The PDK used here is ASAP7 with modified .lib files: the timing, capacitance and power values were changed, while the .lef, .gds and wire RC files are unchanged. All results below are for the modified .lib, and differ from what the original PDK gives.

==> config.mk <==
export PLATFORM = asap7
export DESIGN_NAME = uart_tx_flat
export DESIGN_NICKNAME = d
export VERILOG_FILES = /design/src/rtl/uart_tx_if.sv /design/src/rtl/uart_tx.sv /design/src/flat_wrapper.sv
export SDC_FILE = /design/constraint.sdc
export NUM_CORES = 1
export LEC_CHECK = 0
export ABC_AREA = 1
export BC_NLDM_LIB_FILES = /design/modified/asap7sc7p5t_AO_RVT_FF_nldm_211120.lib /design/modified/asap7sc7p5t_INVBUF_RVT_FF_nldm_220122.lib /design/modified/asap7sc7p5t_OA_RVT_FF_nldm_211120.lib /design/modified/asap7sc7p5t_SIMPLE_RVT_FF_nldm_211120.lib /design/modified/asap7sc7p5t_SEQ_RVT_FF_nldm_220123.lib
export BUFFER_PORTS_ARGS = -buffer_cell BUFx2_ASAP7_75t_R
export CAP_MARGIN = 5
export CORE_MARGIN = 1.5
export CORE_UTILIZATION = 42
export CORNER = BC
export CTS_CLUSTER_DIAMETER = 8
export DETAILED_ROUTE_END_ITERATION = 8
export GPL_TIMING_DRIVEN = 0
export PLACE_DENSITY_LB_ADDON = 0.12
export SETUP_SLACK_MARGIN = 15.0
export SYNTH_ARGS = -nofsm -noshare
export SYNTH_HDL_FRONTEND = slang
export SYNTH_SLANG_ARGS = --single-unit
==> constraint.sdc <==
# times in ps, capacitances in fF
create_clock -name clock -period 258 [get_ports clock]
set_input_delay 25.8 -clock clock [delete_from_list [all_inputs] [get_ports clock]]
set_output_delay 25.8 -clock clock [all_outputs]
set_load 2 [all_outputs]
==> src/rtl/uart_tx_if.sv <==
// Byte-level handshake and line signals between a UART transmitter and its client.
// The serializer takes the slave side.
interface uart_tx_if;
    logic [7:0] tx_data;
    logic       tx_send;
    logic       tx_busy;
    logic       tx_done;
    logic       tx;

    modport master (
        output tx_data,
        output tx_send,
        input  tx_busy,
        input  tx_done,
        input  tx
    );

    modport slave (
        input  tx_data,
        input  tx_send,
        output tx_busy,
        output tx_done,
        output tx
    );
endinterface

==> src/rtl/uart_tx.sv <==
// 8N1 UART serializer: start bit, 8 data bits LSB first, one stop bit.
// The bit period is CLK_FREQ/BAUD clocks; every output is a register.
module uart_tx #(
    parameter int CLK_FREQ = 100_000_000,
    parameter int BAUD     = 115200
) (
    input logic      clock,
    input logic      rst,
    uart_tx_if.slave bus
);
    localparam int CLKS_PER_BIT = CLK_FREQ / BAUD;
    localparam int CNT_W        = (CLKS_PER_BIT < 2) ? 1 : $clog2(CLKS_PER_BIT);
    localparam logic [CNT_W-1:0] BAUD_LAST = CNT_W'(CLKS_PER_BIT - 1);

    if (CLKS_PER_BIT < 2) begin : g_bad_baud
        $error("uart_tx: CLKS_PER_BIT = CLK_FREQ/BAUD must be at least 2");
    end

    typedef enum logic [1:0] {
        IDLE,
        START,
        DATA,
        STOP
    } state_t;

    state_t           state;
    logic [CNT_W-1:0] baud_cnt;
    logic [2:0]       bit_cnt;
    logic [7:0]       shreg;
    logic             tx_q;
    logic             busy_q;
    logic             done_q;
    logic             bit_end;

    assign bit_end     = (baud_cnt == BAUD_LAST);
    assign bus.tx      = tx_q;
    assign bus.tx_busy = busy_q;
    assign bus.tx_done = done_q;

    // tx is loaded with the level of the state being entered, so the pin
    // changes on the same edge as the state and never passes through logic.
    always_ff @(posedge clock) begin
        if (rst) begin
            state    <= IDLE;
            baud_cnt <= '0;
            bit_cnt  <= '0;
            shreg    <= '0;
            tx_q     <= 1'b1;
            busy_q   <= 1'b0;
            done_q   <= 1'b0;
        end else begin
            done_q <= 1'b0;
            case (state)
                IDLE: begin
                    tx_q   <= 1'b1;
                    busy_q <= 1'b0;
                    if (bus.tx_send) begin
                        shreg    <= bus.tx_data;
                        baud_cnt <= '0;
                        bit_cnt  <= '0;
                        tx_q     <= 1'b0;
                        busy_q   <= 1'b1;
                        state    <= START;
                    end
                end
                START: begin
                    if (bit_end) begin
                        baud_cnt <= '0;
                        tx_q     <= shreg[0];
                        state    <= DATA;
                    end else begin
                        baud_cnt <= baud_cnt + 1'b1;
                    end
                end
                DATA: begin
                    if (bit_end) begin
                        baud_cnt <= '0;
                        if (bit_cnt == 3'd7) begin
                            tx_q  <= 1'b1;
                            state <= STOP;
                        end else begin
                            // Next bit is shreg[1]: the value after this shift.
                            shreg   <= shreg >> 1;
                            bit_cnt <= bit_cnt + 3'd1;
                            tx_q    <= shreg[1];
                        end
                    end else begin
                        baud_cnt <= baud_cnt + 1'b1;
                    end
                end
                STOP: begin
                    if (bit_end) begin
                        baud_cnt <= '0;
                        tx_q     <= 1'b1;
                        busy_q   <= 1'b0;
                        done_q   <= 1'b1;
                        state    <= IDLE;
                    end else begin
                        baud_cnt <= baud_cnt + 1'b1;
                    end
                end
                default: begin
                    state  <= IDLE;
                    tx_q   <= 1'b1;
                    busy_q <= 1'b0;
                end
            endcase
        end
    end
endmodule

==> src/flat_wrapper.sv <==
// flat-port wrapper written by rule: the top's interface ports become plain ports
module uart_tx_flat 
#(
    parameter int CLK_FREQ = 100_000_000,
    parameter int BAUD     = 115200
)
  (clock, rst, bus_tx_data, bus_tx_send, bus_tx_busy, bus_tx_done, bus_tx);
  uart_tx_if bus_i ();
  input logic clock;
  input logic rst;
  input wire logic [$bits(bus_i.tx_data)-1:0] bus_tx_data;
  input wire logic [$bits(bus_i.tx_send)-1:0] bus_tx_send;
  output wire logic [$bits(bus_i.tx_busy)-1:0] bus_tx_busy;
  output wire logic [$bits(bus_i.tx_done)-1:0] bus_tx_done;
  output wire logic [$bits(bus_i.tx)-1:0] bus_tx;
  assign bus_i.tx_data = bus_tx_data;
  assign bus_i.tx_send = bus_tx_send;
  assign bus_tx_busy = bus_i.tx_busy;
  assign bus_tx_done = bus_i.tx_done;
  assign bus_tx = bus_i.tx;
  uart_tx #(.CLK_FREQ(CLK_FREQ), .BAUD(BAUD)) u_core (.clock(clock), .rst(rst), .bus(bus_i));
endmodule
==> asap7_excerpts/config.mk <==
# Excerpt of asap7/config.mk
# The design's config.mk overrides what is set with ?=.
export DONT_USE_CELLS          = *x1p*_ASAP7* *xp*_ASAP7*
export DONT_USE_CELLS          += SDF* ICG*
export MIN_ROUTING_LAYER       ?= M2
export MIN_CLK_ROUTING_LAYER   ?= M4
export MAX_ROUTING_LAYER       ?= M7
==> asap7_excerpts/tech.lef <==
# Excerpt of asap7/lef/asap7_tech_1x_201209.lef
LAYER M1
  TYPE ROUTING ;
  DIRECTION VERTICAL ;
  PITCH 0.036 ;
  WIDTH 0.018 ;
END M1
LAYER M2
  TYPE ROUTING ;
  DIRECTION HORIZONTAL ;
  WIDTH 0.018 ;
  PITCH 0.045 0.036 ;
END M2
LAYER M3
  TYPE ROUTING ;
  DIRECTION VERTICAL ;
  PITCH 0.036 ;
  WIDTH 0.018 ;
END M3
LAYER M4
  TYPE ROUTING ;
  DIRECTION HORIZONTAL ;
  PITCH 0.048 ;
  WIDTH 0.024 ;
END M4
LAYER M5
  TYPE ROUTING ;
  DIRECTION VERTICAL ;
  PITCH 0.048 ;
  WIDTH 0.024 ;
END M5
LAYER M6
  TYPE ROUTING ;
  DIRECTION HORIZONTAL ;
  PITCH 0.064 ;
  WIDTH 0.032 ;
END M6
LAYER M7
  TYPE ROUTING ;
  DIRECTION VERTICAL ;
  PITCH 0.064 ;
  WIDTH 0.032 ;
  TYPE ROUTING ;
  DIRECTION VERTICAL ;
END M7
# Excerpt of asap7/lef/asap7sc7p5t_28_R_1x_220121a.lef
SITE asap7sc7p5t
  CLASS CORE ;
  SIZE 0.054 BY 0.270 ;
END asap7sc7p5t
==> asap7_excerpts/setRC.tcl <==
# Excerpt of asap7/setRC.tcl
# Resistance in kohm and capacitance in fF, per um of wire. Final timing uses extracted values instead.
set_layer_rc -layer M2 -resistance 4.62311E-02 -capacitance 1.84542E-01
set_layer_rc -layer M3 -resistance 3.63251E-02 -capacitance 1.53955E-01
set_layer_rc -layer M4 -resistance 2.03083E-02 -capacitance 1.89434E-01
set_layer_rc -layer M5 -resistance 1.93005E-02 -capacitance 1.71593E-01
set_layer_rc -layer M6 -resistance 1.18619E-02 -capacitance 1.76146E-01
set_layer_rc -layer M7 -resistance 1.25311E-02 -capacitance 1.47030E-01
set_wire_rc -signal -resistance 3.23151E-02 -capacitance 1.73323E-01
set_wire_rc -clock -resistance 5.13971E-02 -capacitance 1.44549E-01
==> asap7_excerpts/modified/cells.lib <==
/* modified .lib: these are not the original PDK's values */
/* Excerpt of the modified library that the flow read. Cells: for some kinds of gate, the type with
   the most total area after synthesis (run 1). Some cells of the worst setup path after layout (run
   1) are included. Delay tables are given for some arcs of that path, cut to the rows and columns
   near its slews and loads. Of an arc's conditions, only those that set its delay on the path are
   kept. The other tables are samples, cut to their first index points. Units and nominal
   conditions, the same in each file, are given once. Everything else is left out. */
/* /design/modified/asap7sc7p5t_AO_RVT_FF_nldm_211120.lib (modified) */
library (asap7sc7p5t_AO_RVT_FF_nldm_211120) {
  delay_model : table_lookup;
  capacitive_load_unit (1,ff);
  leakage_power_unit : "1pW";
  time_unit : "1ps";
  voltage_unit : "1V";
  nom_voltage : 0.77;
  lu_table_template (delay_template_7x7_x1) {
    variable_1 : input_net_transition;
    variable_2 : total_output_net_capacitance;
  }
  cell (AO21x1_ASAP7_75t_R) {
    area : 0.08748;
    leakage_power () {
      value : 46.7486;
    }
    pin (Y) {
      direction : output;
      function : "(A1 * A2) + (B)";
    }
    pin (A1) {
      direction : input;
      capacitance : 0.81221;
    }
    pin (A2) {
      direction : input;
      capacitance : 0.830767;
    }
    pin (B) {
      direction : input;
      capacitance : 0.831147;
    }
  }
  cell (AO21x2_ASAP7_75t_R) {
    area : 0.10206;
    pin (Y) {
      direction : output;
      function : "(A1 * A2) + (B)";
      timing () {
        related_pin : "B";
        timing_sense : positive_unate;
        timing_type : combinational;
        when : "(!A1 * A2)";
        cell_fall (delay_template_7x7_x1) {
          index_1 ("10, 20, 40");
          index_2 ("5.76, 11.52");
          values ( \
            "12.7025, 16.2522", \
            "13.7918, 17.3153", \
            "15.7151, 19.2963" \
          );
        }
      }
    }
    pin (A1) {
      direction : input;
      capacitance : 0.811722;
    }
    pin (A2) {
      direction : input;
      capacitance : 0.832581;
    }
    pin (B) {
      direction : input;
      capacitance : 0.832912;
    }
  }
}
/* /design/modified/asap7sc7p5t_INVBUF_RVT_FF_nldm_220122.lib (modified) */
library (asap7sc7p5t_INVBUF_RVT_FF_nldm_211120) {
  lu_table_template (delay_template_7x7_x1) {
    variable_1 : input_net_transition;
    variable_2 : total_output_net_capacitance;
  }
  cell (BUFx2_ASAP7_75t_R) {
    area : 0.0729;
    leakage_power () {
      value : 33.0519;
    }
    pin (Y) {
      direction : output;
      function : "A";
      timing () {
        related_pin : "A";
        timing_sense : positive_unate;
        timing_type : combinational;
        cell_rise (delay_template_7x7_x1) {
          index_1 ("5, 10, 20");
          index_2 ("1.44, 2.88");
          values ( \
            "9.23976, 10.905", \
            "10.35, 12.011", \
            "12.3175, 13.9681" \
          );
        }
      }
    }
    pin (A) {
      direction : input;
      capacitance : 0.773236;
    }
  }
  cell (INVx1_ASAP7_75t_R) {
    area : 0.04374;
    leakage_power () {
      value : 12.068;
    }
    pin (Y) {
      direction : output;
      function : "!A";
    }
    pin (A) {
      direction : input;
      capacitance : 0.779436;
    }
  }
  cell (INVx3_ASAP7_75t_R) {
    area : 0.0729;
    pin (Y) {
      direction : output;
      function : "!A";
      timing () {
        related_pin : "A";
        timing_sense : negative_unate;
        timing_type : combinational;
        cell_rise (delay_template_7x7_x1) {
          index_1 ("10, 20");
          index_2 ("11.52, 23.04");
          values ( \
            "8.03109, 13.3346", \
            "9.82514, 15.2385" \
          );
        }
      }
    }
    pin (A) {
      direction : input;
      capacitance : 2.23377;
    }
  }
}
/* /design/modified/asap7sc7p5t_OA_RVT_FF_nldm_211120.lib (modified) */
library (asap7sc7p5t_OA_RVT_FF_nldm_211120) {
  lu_table_template (delay_template_7x7_x1) {
    variable_1 : input_net_transition;
    variable_2 : total_output_net_capacitance;
  }
  power_lut_template (power_template_7x7_x1) {
    variable_1 : input_transition_time;
    variable_2 : total_output_net_capacitance;
  }
  cell (OAI21x1_ASAP7_75t_R) {
    area : 0.11664;
    leakage_power () {
      value : 35.7141;
    }
    pin (Y) {
      direction : output;
      function : "(!A1 * !A2) + (!B)";
      timing () {
        related_pin : "A2";
        timing_sense : negative_unate;
        timing_type : combinational;
        cell_rise (delay_template_7x7_x1) {
          index_1 ("20, 40, 80");
          index_2 ("1.44, 2.88");
          values ( \
            "7.16677, 9.41293", \
            "8.91867, 11.5212", \
            "11.4901, 14.7011" \
          );
        }
      }
      internal_power () {
        related_pin : "B";
        when : "(!A1 * A2)";
        rise_power (power_template_7x7_x1) {
          index_1 ("5, 10");
          index_2 ("0.72, 1.44, 2.88");
          values ( \
            "0.399015, 0.40673, 0.417461", \
            "0.389771, 0.394427, 0.404264" \
          );
        }
      }
    }
    pin (A1) {
      direction : input;
      capacitance : 1.42509;
    }
    pin (A2) {
      direction : input;
      capacitance : 1.24076;
    }
    pin (B) {
      direction : input;
      capacitance : 1.58572;
    }
  }
}
/* /design/modified/asap7sc7p5t_SIMPLE_RVT_FF_nldm_211120.lib (modified) */
library (asap7sc7p5t_SIMPLE_RVT_FF_nldm_250407) {
  lu_table_template (delay_template_7x7) {
    variable_1 : input_net_transition;
    variable_2 : total_output_net_capacitance;
  }
  power_lut_template (power_template_7x7) {
    variable_1 : input_transition_time;
    variable_2 : total_output_net_capacitance;
  }
  cell (AND2x2_ASAP7_75t_R) {
    area : 0.08748;
    cell_leakage_power : 40.2114;
    leakage_power () {
      value : 40.2114;
    }
    pin (Y) {
      direction : output;
      function : "(A * B)";
      timing () {
        related_pin : "A";
        timing_sense : positive_unate;
        timing_type : combinational;
        cell_rise (delay_template_7x7) {
          index_1 ("5, 10, 20");
          index_2 ("1.44, 2.88");
          values ( \
            "11.7278, 13.736", \
            "12.5106, 14.5169", \
            "13.9077, 15.9246" \
          );
        }
      }
    }
    pin (A) {
      direction : input;
      capacitance : 0.52594;
    }
    pin (B) {
      direction : input;
      capacitance : 0.53662;
    }
  }
  cell (NAND2x1_ASAP7_75t_R) {
    area : 0.08748;
    cell_leakage_power : 41.623;
    leakage_power () {
      value : 41.623;
    }
    pin (Y) {
      direction : output;
      function : "(!A) + (!B)";
    }
    pin (A) {
      direction : input;
      capacitance : 1.30557;
    }
    pin (B) {
      direction : input;
      capacitance : 1.30747;
    }
  }
  cell (NAND2x2_ASAP7_75t_R) {
    area : 0.1458;
    pin (Y) {
      direction : output;
      function : "(!A) + (!B)";
      timing () {
        related_pin : "A";
        timing_sense : negative_unate;
        timing_type : combinational;
        cell_rise (delay_template_7x7) {
          index_1 ("20, 40");
          index_2 ("2.88, 5.76");
          values ( \
            "11.5774, 14.8259", \
            "15.4067, 19.6428" \
          );
        }
      }
    }
    pin (A) {
      direction : input;
      capacitance : 2.5399;
    }
    pin (B) {
      direction : input;
      capacitance : 2.68833;
    }
  }
  cell (NOR2x1_ASAP7_75t_R) {
    area : 0.08748;
    cell_leakage_power : 21.1015;
    leakage_power () {
      value : 21.1015;
    }
    pin (Y) {
      direction : output;
      function : "(!A * !B)";
      internal_power () {
        related_pin : "B";
        rise_power (power_template_7x7) {
          index_1 ("5, 10, 20");
          index_2 ("0.72, 1.44");
          values ( \
            "0.3147, 0.321972", \
            "0.306614, 0.312645", \
            "0.305185, 0.308245" \
          );
        }
      }
    }
    pin (A) {
      direction : input;
      capacitance : 1.05676;
    }
    pin (B) {
      direction : input;
      capacitance : 1.07106;
    }
  }
  cell (NOR2x2_ASAP7_75t_R) {
    area : 0.1458;
    pin (Y) {
      direction : output;
      function : "(!A * !B)";
      timing () {
        related_pin : "A";
        timing_sense : negative_unate;
        timing_type : combinational;
        cell_fall (delay_template_7x7) {
          index_1 ("10, 20, 40");
          index_2 ("11.52, 23.04");
          values ( \
            "11.9214, 19.7438", \
            "13.7724, 21.6037", \
            "17.3945, 25.3557" \
          );
        }
      }
    }
    pin (A) {
      direction : input;
      capacitance : 2.04506;
    }
    pin (B) {
      direction : input;
      capacitance : 2.15978;
    }
  }
  cell (OR4x1_ASAP7_75t_R) {
    area : 0.10206;
    cell_leakage_power : 34.145;
    leakage_power () {
      value : 34.145;
    }
    pin (Y) {
      direction : output;
      function : "(A) + (B) + (C) + (D)";
      timing () {
        related_pin : "A";
        timing_sense : positive_unate;
        timing_type : combinational;
        cell_rise (delay_template_7x7) {
          index_1 ("5, 10, 20");
          index_2 ("0.72, 1.44");
          values ( \
            "5.43731, 6.55997", \
            "6.21421, 7.33822", \
            "7.28514, 8.43156" \
          );
        }
      }
    }
    pin (A) {
      direction : input;
      capacitance : 0.617514;
    }
    pin (B) {
      direction : input;
      capacitance : 0.576826;
    }
    pin (C) {
      direction : input;
      capacitance : 0.575594;
    }
    pin (D) {
      direction : input;
      capacitance : 0.592616;
    }
  }
  cell (XOR2x2_ASAP7_75t_R) {
    area : 0.16038;
    cell_leakage_power : 56.7792;
    leakage_power () {
      value : 56.7792;
    }
    pin (Y) {
      direction : output;
      function : "(A * !B) + (!A * B)";
      timing () {
        related_pin : "A";
        timing_sense : non_unate;
        timing_type : combinational;
        cell_rise (delay_template_7x7) {
          index_1 ("5, 10");
          index_2 ("1.44, 2.88");
          values ( \
            "18.7767, 20.8782", \
            "19.9694, 22.0742" \
          );
        }
      }
    }
    pin (A) {
      direction : input;
      capacitance : 0.926118;
    }
    pin (B) {
      direction : input;
      capacitance : 1.00602;
    }
  }
}
/* /design/modified/asap7sc7p5t_SEQ_RVT_FF_nldm_220123.lib (modified) */
library (asap7sc7p5t_SEQ_RVT_FF_nldm_220123) {
  lu_table_template (delay_template_7x7) {
    variable_1 : input_net_transition;
    variable_2 : total_output_net_capacitance;
  }
  power_lut_template (passive_power_template_7x1) {
    variable_1 : input_transition_time;
  }
  cell (DFFHQNx1_ASAP7_75t_R) {
    area : 0.2916;
    leakage_power () {
      value : 117.544;
    }
    pin (QN) {
      direction : output;
      function : "IQN";
      timing () {
        related_pin : "CLK";
        timing_sense : non_unate;
        timing_type : rising_edge;
        cell_fall (delay_template_7x7) {
          index_1 ("20, 40, 80");
          index_2 ("5.76, 11.52");
          values ( \
            "37.7201, 47.9274", \
            "40.4247, 50.6248", \
            "43.9979, 54.1869" \
          );
        }
      }
    }
    pin (CLK) {
      direction : input;
      capacitance : 0.610752;
      internal_power () {
        when : "(!D * !QN)";
        fall_power (passive_power_template_7x1) {
          index_1 ("5, 10");
          values ( \
            "0.518256, 0.514073" \
          );
        }
      }
    }
    pin (D) {
      direction : input;
      capacitance : 0.726979;
    }
    ff (IQN,IQNN) {
      clocked_on : "CLK";
      next_state : "!D";
    }
  }
}
# results with the modified .lib
**The excerpt's cells in the synthesized netlist (run 1)**

Instances and area:

| cell | number | area of all instances (um^2) |
|---|---|---|
| DFFHQNx1 | 26 | 7.582 |
| NOR2x1 | 35 | 3.062 |
| NOR2x2 | 11 | 1.604 |
| OAI21x1 | 13 | 1.516 |
| AO21x1 | 17 | 1.487 |
| INVx1 | 28 | 1.225 |
| NAND2x1 | 8 | 0.700 |
| AND2x2 | 3 | 0.262 |
| XOR2x2 | 1 | 0.160 |
| BUFx2 | 2 | 0.146 |
| INVx3 | 2 | 0.146 |
| NAND2x2 | 1 | 0.146 |
| AO21x2 | 1 | 0.102 |
| OR4x1 | 1 | 0.102 |
| other types (12) | 42 | 5.628 |
| all cells | 191 | 23.867 |

**Slew, load and delay along the final worst setup path (run 1)**

Loads are pin plus wire capacitance. Wire resistance can move a delay away from a plain table lookup.

- Path type: register to register
- Launch clock arrival: 27.7 ps

Arc by arc:

| cell | pins | edge in and out | input wire delay (ps) | input transition (ps) | output load (fF) | arc delay (ps) | output arrival (ps) |
|---|---|---|---|---|---|---|---|
| DFFHQNx1 | CLK to QN | rise to fall | 0.0 | 24.6 | 7.68 | 41.2 | 68.9 |
| NAND2x2 | A to Y | fall to rise | 1.0 | 34.5 | 4.45 | 16.3 | 86.2 |
| NOR2x1 | B to Y | rise to fall | 0.6 | 19.4 | 3.52 | 9.7 | 96.5 |
| AO21x2 | B to Y | fall to fall | 0.2 | 13.1 | 6.78 | 13.1 | 109.8 |
| INVx3 | A to Y | fall to rise | 1.1 | 11.7 | 12.49 | 7.6 | 118.6 |
| NOR2x2 | A to Y | rise to fall | 2.0 | 16.7 | 14.63 | 14.8 | 135.4 |
| OAI21x1 | A2 to Y | fall to rise | 0.9 | 27.2 | 2.34 | 9.2 | 145.5 |
| NOR2x2 | B to Y | rise to fall | 0.2 | 12.3 | 0.95 | 4.0 | 149.7 |

- Arrival time: 149.8 ps
- Data required time: 287.0 ps
- Setup slack: 137.2 ps

# results with the modified .lib
==> impl_results.md, run 1 <==
- Share of cells above drive strength 1: 22.82%
- CP Max Fanout: 10
- Post-CTS setup buffers: 0
- ANT nets after route: 0
- Final WS setup: 137.2 ps
- Setup TNS: 0 ps
- Avg WL per Cell: approximately 1.5 µm
- Placed Cells: between 200 and 300
- # hold bufs at CTS: 0
- Post-synthesis cell type count: 26
- Diodes inserted: 0
- Post-CTS Resized: 0
- Drt pass-1 iters: 2
- Pwr Total: about 600 µW
- Pins Over Slew Limit: 0
- H-tree levels: 1
- MaxCap Viol Count: 0
- Nets: ~220
- Fill cells: roughly 310
- Hold Path Class: primary input to flip-flop
- Core area: 54.72 µm²
- Die Area: 111.0 µm²
- DP HPWL: around 320 µm
- Synth warn: 1
- Syn nets: 202
- Arr. time, crit path: approximately 150 ps
- Vias per cell: 5.850
- Ports: 14
- Endpoints failing setup: 0
- Clock latency on the worst-skew pair: about 28 ps
- CTS tree: built
- Syn-to-layout area delta: 11.18%
- Fin crit period: roughly 120 ps
- Maximum vdd drop: roughly 5700 µV
- Die Height: 10.54 µm
- Register area share after synthesis: between 30% and 40%
- Final number of hold-violating endpoints: 0
- Grt total ovfl: 0
- Avg Inst Size Synth: 0.1250 µm²
- Clock buffer depth: 2
- Largest net degree at the start of global routing: 14
- Slew of the pin with the lowest slew margin: around 46 ps
- Placer Congestion: around 0.5
- Routed WL: ~400 µm
- Vias: 1,521
- Cell Rows: 27
- Leakage: approximately 0.0076 µW
- Worst setup SP type: flip-flop
- Setup Skew: around 2.9 ps
- Total Routing Usage GR: roughly 4.7%
- Register-to-register setup slack: between 100 and 150 ps
- DRT iter0 DRCs: 14
- CP Data Required Time: 287 ps
- Achievable frequency: ~8.3 GHz
- Most frequent cells in the layout: 35 x NOR2x1, 28 x INVx1, 26 x DFFHQNx1
- Crit path kind: flip-flop to flip-flop
- Most common cell after layout, fill and taps aside: NOR2x1
- Pre-CTS WS: ~140 ps
- Worst rel slew slack: between 80% and 90%
- Status: finished, final reports clean
- Netlist Area Pre-Place: between 20 and 25 µm²
- Post-route non-filler standard cell count: 260
- Vias in the first global route: 1,545
- Residual DRC: 0
- CTS clk-pin slew, worst paths: around 26 ps
- Crit. End Element: flip-flop
- Number of CTS-inserted buffers: 3
- Power Density: 22,970 nW/µm²
- I/O Buffers: 12
- First-pass GRT wire length: around 700 µm
- Period utilisation layout: between 40% and 50%
- Root Buffer: BUFx2
- Die Wd: 10.54 µm
- Post-Synthesis Cells: 191
- Clock sink count: 26
- Starting Density: 43.62%
- Unrepaired setup endpoints after global routing: no
- Yosys reg bits: 26
cell type report:
| cell class | count | area [µm²] | area share (%) |
|---|---|---|---|
| multi-input combinational | 129 | 14.48 | 54.56 |
| sequential | 26 | 7.582 | 28.57 |
| inverter | 33 | 1.575 | 5.934 |
| tap | 54 | 1.575 | 5.934 |
| timing repair buffer | 12 | 0.8748 | 3.297 |
| buffer | 3 | 0.2333 | 0.8791 |
| clock buffer | 3 | 0.2187 | 0.8242 |
power by group:
| part | total, µW | internal [µW] | switching, µW | leakage, µW |
|---|---|---|---|---|
| logic | 362 | 89.5 | 272 | 0.00429 |
| registers | 185 | 151 | 34.2 | 0.00329 |
| clock network | 62.3 | 11.5 | 50.8 | 0.0000496 |
| total | 609 | 252 | 357 | 0.00763 |
sequential cells by signal, summed over array words and instances (netlist names):
| name | flops |
|---|---|
| u_core.bit_cnt | 3 |
| u_core.baud_cnt | 10 |
| u_core.bus.tx_done | 1 |
| u_core.bus.tx_busy | 1 |
| u_core.bus.tx | 1 |
| u_core.shreg | 8 |
| u_core.state | 2 |
final timing paths:
path / cells after the start / to / start
worst max-delay path: 7 / u_core.shreg[4] / u_core.state[0]
worst min-delay path: 2 / u_core.shreg[7] / rst
worst max register to register: 7 / u_core.shreg[4] / u_core.state[0]
worst min register to register: 3 / u_core.bus.tx_busy / u_core.bus.tx_busy
cell usage after synthesis (all sizes together):
| library cell | instances | area (µm²) |
|---|---|---|
| OR4 | 1 | 0.1021 |
| AND3 | 2 | 0.1750 |
| AND4 | 1 | 0.1021 |
| XOR2 | 1 | 0.1604 |
| AOI21 | 10 | 1.166 |
| AOI211 | 1 | 0.1750 |
| NAND2 | 9 | 0.8456 |
| INV | 33 | 1.575 |
| NOR2 | 46 | 4.666 |
| OA21 | 4 | 0.4082 |
| NOR3 | 15 | 2.406 |
| OR3 | 1 | 0.08748 |
| AO31 | 3 | 0.6998 |
| OAI21 | 13 | 1.516 |
| AO32 | 1 | 0.1166 |
| BUF | 3 | 0.2333 |
| DFFHQN | 26 | 7.582 |
| AND2 | 3 | 0.2624 |
| AO21 | 18 | 1.589 |
routing by layer:
layer	vias up	wire length, µm	track usage (%)
M1	645	-	-
M2	823	171	10.81
M3	45	190	9.194
M4	8	27	1.705
M5	0	11	1.088
M6	0	0	0
M7	-	0	0
worst max-delay path, cell delays in order (launching register included):
cell      delay, ps
DFFHQNx1         41
NAND2x2          16
NOR2x1           10
AO21x2           13
INVx3             8
NOR2x2           15
OAI21x1           9
NOR2x2            4
per-stage QoR:
stage                     instance area [µm²]  utilization [%]  hold slack (ps)
after floorplan                         23.87                -            26.41
after global placement                  26.32            48.09            25.96
after detailed placement                26.32            48.09            26.26
after CTS                               26.54            48.49            2.936
after global routing                    26.54            48.49            2.391
final                                   26.54            48.49            2.378
logic make-up (layout without fill, tap and decap cells):
kind of cell              count (synthesis)  count (layout)  share of synthesized area [%]
DFF                                      26              26                          31.77
xor gates and xnor gates                  1               1                         0.6720
and+or+nand+nor                          78              78                          36.22
AOI/OAI and AO/OA                        50              50                          23.76
buffers and inverters                    36              51                          7.575
(Power assumes the default switching activity.)
==> run 2: changes to the inputs <==
==> constraint.sdc (replaced) <==
# times in ps, capacitances in fF
create_clock -name clock -period 120 [get_ports clock]
set_input_delay 12 -clock clock [delete_from_list [all_inputs] [get_ports clock]]
set_output_delay 12 -clock clock [all_outputs]
set_load 2 [all_outputs]
# results with the modified .lib
==> run 2 against run 1 <==
Setup slack worse by 120 ps. Combinational power rose to 2.7 times the previous value. Sequential power up 110%. Count of clock-buffer cells in the layout increased by 1. Register-to-register slack got worse by 120 ps. Design area increased by 13%. Fmax increased by 13%. Critical path type unchanged. Largest cell class unchanged. Largest power group unchanged.
==> impl_results.md, run 2 (synthesized netlist as in run 1, its figures left out) <==
- Status: finished, final reports clean
- MaxCap Viol Count: 0
- Period utilisation layout: 88.81%
- Leakage: between 0.008 and 0.009 µW
- Unrepaired setup endpoints after global routing: yes
- CP Data Required Time: approximately 150 ps
- Slew of the pin with the lowest slew margin: between 40 and 50 ps
- Share of cells above drive strength 1: between 30% and 40%
- Cell Rows: 27
- Setup TNS: 0 ps
- Fin crit period: roughly 110 ps
- Core area: between 50 and 60 µm²
- Util after Layout: between 50% and 60%
- Achievable frequency: ~9.4 GHz
- Maximum vdd drop: between 10,000 and 15,000 µV
- Largest net degree at the start of global routing: 15
- Placer Congestion: ~0.52
- Final number of hold-violating endpoints: 0
- Vias: between 1,500 and 2,000
- Most common cell after layout, fill and taps aside: NOR2x1
- Diodes inserted: 0
- CTS clk-pin slew, worst paths: about 27 ps
- CTS tree: built
- Vias in the first global route: approximately 1,600
- Vias per cell: about 5.8
- Die Area: between 100 and 150 µm²
- Hold Path Class: primary input to flip-flop
- Ports: 14
- Most frequent cells in the layout: 33 x NOR2x1, 27 x BUFx2, 26 x INVx1
- ANT nets after route: 0
- Setup Skew: between 2 and 3 ps
- Max FFs per register: 10
- Residual DRC: 0
- DRT iter0 DRCs: 12
- Clock sink count: 26
- Clock latency on the worst-skew pair: just under 30 ps
- First-pass GRT wire length: 700 µm
- Largest regs: u_core.baud_cnt (10), u_core.shreg (8), u_core.bit_cnt (3)
- Nets: 250
- Die Wd: 10.54 µm
- I/O Buffers: 12
- DP HPWL: 317.7 µm
- Syn-to-layout area delta: 26.15%
- Number of CTS-inserted buffers: 3
- Die Height: 10.54 µm
- Pins Over Slew Limit: 0
- Worst setup SP type: flip-flop
- Avg WL per Cell: ~1.5 µm
- Worst rel slew slack: 86.92%
- Power Density: 51,800 nW/µm²
- Largest register by flop count: u_core.baud_cnt
- Drt pass-1 iters: 2
- Clock buffer depth: 2
- Root Buffer: BUFx2
- Crit. End Element: flip-flop
- Grt total ovfl: 0
- Total Routing Usage GR: 4.771%
- Routed WL: around 430 µm
- CP Max Fanout: 5
- Starting Density: a little over two fifths
- Crit path kind: flip-flop to flip-flop
- H-tree levels: 1
- Arr. time, crit path: roughly 140 ps
- Endpoints failing setup: 0
==> run 2: changes by cell type in the layout (fill, tap and decap cells not counted), moves of 3 or more <==
| cell | previous run | this run |
|---|---|---|
| NOR3x1 | 15 | 12 |
| BUFx3 | 1 | 16 |
| BUFx6f | 0 | 3 |
| NOR3x2 | 0 | 3 |
| BUFx2 | 17 | 27 |
| NOR2x2 | 11 | 14 |
| INVx2 | 2 | 5 |
==> run 2: report_power, final <==
group          switching (µW)  leakage [µW]  internal (µW)
Combinational             687       0.00545            305
Sequential               69.0       0.00335            328
Clock                     120      0.000107           51.2
==> run 2: path summary, 6_finish.rpt <==
kind                            cells after the start                  to  slack (ps)               start
worst min register to register                      3  u_core.bus.tx_busy          27  u_core.bus.tx_busy
worst max register to register                      7     u_core.shreg[2]          13     u_core.state[1]
worst max-delay path                                7     u_core.shreg[2]          13     u_core.state[1]
worst min-delay path                                4     u_core.shreg[7]         0.2      bus_tx_data[7]
==> run 2: stage by stage <==
stage          hold WS (ps)  instance area (µm²)  cells  power (µW)  setup slack (ps)
2_1_floorplan         15.01                23.90    191        1108             14.32
3_3_place_gp          21.59                26.35    257        1181             6.583
3_5_place_dp          21.61                26.35    257        1193             4.686
4_1_cts              0.1554                28.42    279        1455             15.10
5_1_grt              0.1080                30.11    292        1618             13.23
6_report             0.2299                30.11    292        1560             13.43
==> run 2: routing by layer <==
layer / up-vias / GRT usage (%) / routed length (µm)
M1: 706 / - / -
M2: 922 / 11.71 / 197
M3: 51 / 8.833 / 196
M4: 11 / 1.197 / 23
M5: 0 / 1.388 / 12
M6: 0 / 0 / 0
M7: - / 0 / 0
==> run 2: area by class of cell <==
| class | count | area (µm²) |
|---|---|---|
| plain buffers | 3 | 0.2770 |
| repair inverters | 1 | 0.05832 |
| flip-flops and latches | 26 | 7.611 |
| inverters | 33 | 1.633 |
| fillers | 309 | 24.61 |
| repair buffers | 41 | 3.426 |
| clock buffers | 4 | 0.3937 |
| multi-input cells | 130 | 15.13 |
| well taps | 54 | 1.575 |
==> run 2: critical path, cell delays in order, from the launching register on <==
cell	delay [ps]
DFFHQNx2	40
NAND2x2	15
NOR2x2	8
AO21x2	13
INVx5	6
NOR2x2	8
OAI21x1	8
NOR2x2	4
==> run 2: what timing repair did <==
action                                 CTS  global route
pin swaps                                2             6
hold buffers                            11             0
setup buffers                            6            12
endpoints found under the hold margin   14             0
resized for setup                        4             9
gates cloned                             1             1
setup endpoints to repair               17            15
==> run 3: changes to the inputs <==
--- a/config.mk
+++ b/config.mk
@@ -9,8 +9,10 @@
 export BC_NLDM_LIB_FILES = /design/modified/asap7sc7p5t_AO_RVT_FF_nldm_211120.lib /design/modified/asap7sc7p5t_INVBUF_RVT_FF_nldm_220122.lib /design/modified/asap7sc7p5t_OA_RVT_FF_nldm_211120.lib /design/modified/asap7sc7p5t_SIMPLE_RVT_FF_nldm_211120.lib /design/modified/asap7sc7p5t_SEQ_RVT_FF_nldm_220123.lib
 export BUFFER_PORTS_ARGS = -buffer_cell BUFx2_ASAP7_75t_R
 export CAP_MARGIN = 5
+export CELL_PAD_IN_SITES_DETAIL_PLACEMENT = 2
+export CELL_PAD_IN_SITES_GLOBAL_PLACEMENT = 2
 export CORE_MARGIN = 1.5
-export CORE_UTILIZATION = 42
+export CORE_UTILIZATION = 39
 export CORNER = BC
 export CTS_CLUSTER_DIAMETER = 8
 export DETAILED_ROUTE_END_ITERATION = 8
# results with the modified .lib
==> run 3 against run 2 <==
Clock power hardly changed. Sequential power hardly changed. Wire length increased by 22%. Sequential cell count unchanged. Largest cell class unchanged. Highest routed layer unchanged.
==> impl_results.md, run 3 (synthesized netlist as in run 1, its figures left out) <==
- Slowest cell delay on critical path: between 40 and 50 ps
- Area occupied by multi-input gates: between 10 and 15 µm²
- Final number of hold-violating endpoints: 0
- Cell Rows: 28
- Vias per cell: 5.859
- Ports: 14
- Achievable frequency: between 9 and 10 GHz
- CP Max Fanout: 6
- Switching share of power: roughly 56%
- Unrepaired setup endpoints after global routing: yes
- Drt pass-1 iters: 2
- Largest register by flop count: u_core.baud_cnt
- H-tree levels: 1
- CTS tree: built
- Switching power: just under 900 µW
- Avg WL per Cell: between 1.5 and 2 µm
- Die Height: ~11 µm
- Most common cell after layout, fill and taps aside: NOR2x1
- Placer Congestion: 0.4996
- Number of CTS-inserted buffers: 3
- Endpoints failing setup: 0
- Period utilisation layout: between 80 and 90%
- Combinational power share: 63.6%
- Fill cells: 420
- Setup Skew: about 3.1 ps
- Setup TNS: 0 ps
- Status: finished, final reports clean
- DP HPWL: 372 µm
- Residual DRC: 0
- Largest net degree at the start of global routing: 15
- First-pass GRT wire length: approximately 840 µm
- Register Area: ~7.6 µm²
- Routed WL: roughly 520 µm
- Max FFs per register: 10
- Vias: 1,740
- I/O Buffers: 12
- Most frequent cells in the layout: 34 x NOR2x1, 28 x INVx1, 28 x BUFx2
- Syn-to-layout area delta: 24.86%
- Largest regs: u_core.baud_cnt (10), u_core.shreg (8), u_core.bit_cnt (3)
- Maximum vdd drop: 8438 µV
- Crit-path most repeated cell: NOR2x1
- Grt total ovfl: 0
- Post-route non-filler standard cell count: about 300
- Slew of the pin with the lowest slew margin: around 45 ps
- Nets: between 200 and 300
- CP Cell Sequence: NAND2x2 -> NOR2x1 -> AO21x1 -> NOR2x1 -> OAI21x1 -> NOR2x1
- Clock sink count: 26
- Clock power frac: 11.0%
- Cell internal pwr: between 600 and 700 µW
- Clock latency on the worst-skew pair: just under 30 ps
- Pins Over Slew Limit: 0
- Die Area: ~120 µm²
- Worst rel slew slack: 85.87%
- Worst setup SP type: flip-flop
- Diodes inserted: 0
- Core area: slightly below 60 µm²
- CTS clk-pin slew, worst paths: about 28 ps
- Total Routing Usage GR: under 10%
- Arr. time, crit path: 132 ps
- Slowest CP cell: DFFHQNx2
- Clock buffer depth: 2
- Share of cells above drive strength 1: 35.27%
- Worst path bufs/invs: 0
- MaxCap Viol Count: 0
- Sequential Power Share: between 20 and 30%
- Power Density: roughly 52,000 nW/µm²
- Crit. End Element: flip-flop
- Starting Density: between 40% and 50%
- Hold Path Class: primary input to flip-flop
- Fin crit period: 106.5 ps
- DRT iter0 DRCs: 10
- Crit path kind: flip-flop to flip-flop
- Leakage: roughly 0.009 µW
- ANT nets after route: 0
- Die Wd: between 10 and 15 µm
- Placed Cells: 259
- Root Buffer: BUFx2
- Crit path max-delay family: simple AND/OR/NAND/NOR gates
- CP Data Required Time: ~150 ps
- Vias in the first global route: roughly 1,800
## run 3: power groups by stage
stage | Sequential [µW] | Clock (µW) | Combinational (µW)
after detailed placement | 413 | 0 | 793
final | 397 | 172 | 995
after CTS | 398 | 174 | 923
after floorplan | 406 | 0 | 702
after global placement | 409 | 0 | 778
after global routing | 402 | 182 | 1040
## run 3: through the flow
stage	setup WS [ps]	total power, µW	hold slack [ps]	util, %	instance area [µm²]
floorplan	14.32	1108	15.01	-	23.90
global placement	5.068	1187	21.59	44.92	26.40
detailed placement	3.564	1205	21.99	44.92	26.40
CTS	14.48	1495	1.123	49.06	28.84
global route	10.44	1626	2.942	50.69	29.80
finish	13.53	1565	3.094	50.69	29.80
## run 3: worst paths after layout
path                 startpoint                 end  slack, ps  depth (start not counted)
max             u_core.state[1]     u_core.state[0]         14                          6
min              bus_tx_data[7]     u_core.shreg[7]          3                          4
max reg2reg     u_core.state[1]     u_core.state[0]         14                          6
min reg2reg  u_core.bus.tx_busy  u_core.bus.tx_busy         28                          3
## run 3: worst min-delay path: stages
cell     delay, ps
BUFx2            8
BUFx2           10
NAND2x1          8
AOI21x1          4
## run 3: final cells by class
cell class	instances	area share [%]
repair buffers	44	11.94
plain buffers	3	0.9296
repair inverters	1	0.1957
clock buffers	4	1.321
well taps	56	5.479
inverters	33	5.333
flip-flops and latches	26	25.54
multi-input cells	130	49.27
## run 3: repair_timing
action	4_1_cts	5_1_grt
hold buffers	12	0
gates resized for setup	5	0
setup buffers	9	11
endpoints found under the hold margin	14	0
pin swaps	3	2
gates cloned	2	0
setup endpoints to repair	19	19
## run 3: layer usage
layer	GRT usage [%]	wire (µm)	vias to the layer above	part of all wire, %
M6	0	0	0	0
M5	1.467	13	0	2.5
M7	0	0	-	0
M1	-	-	715	-
M4	1.028	12	13	2.3
M3	12.99	287	36	55
M2	11.60	209	976	40
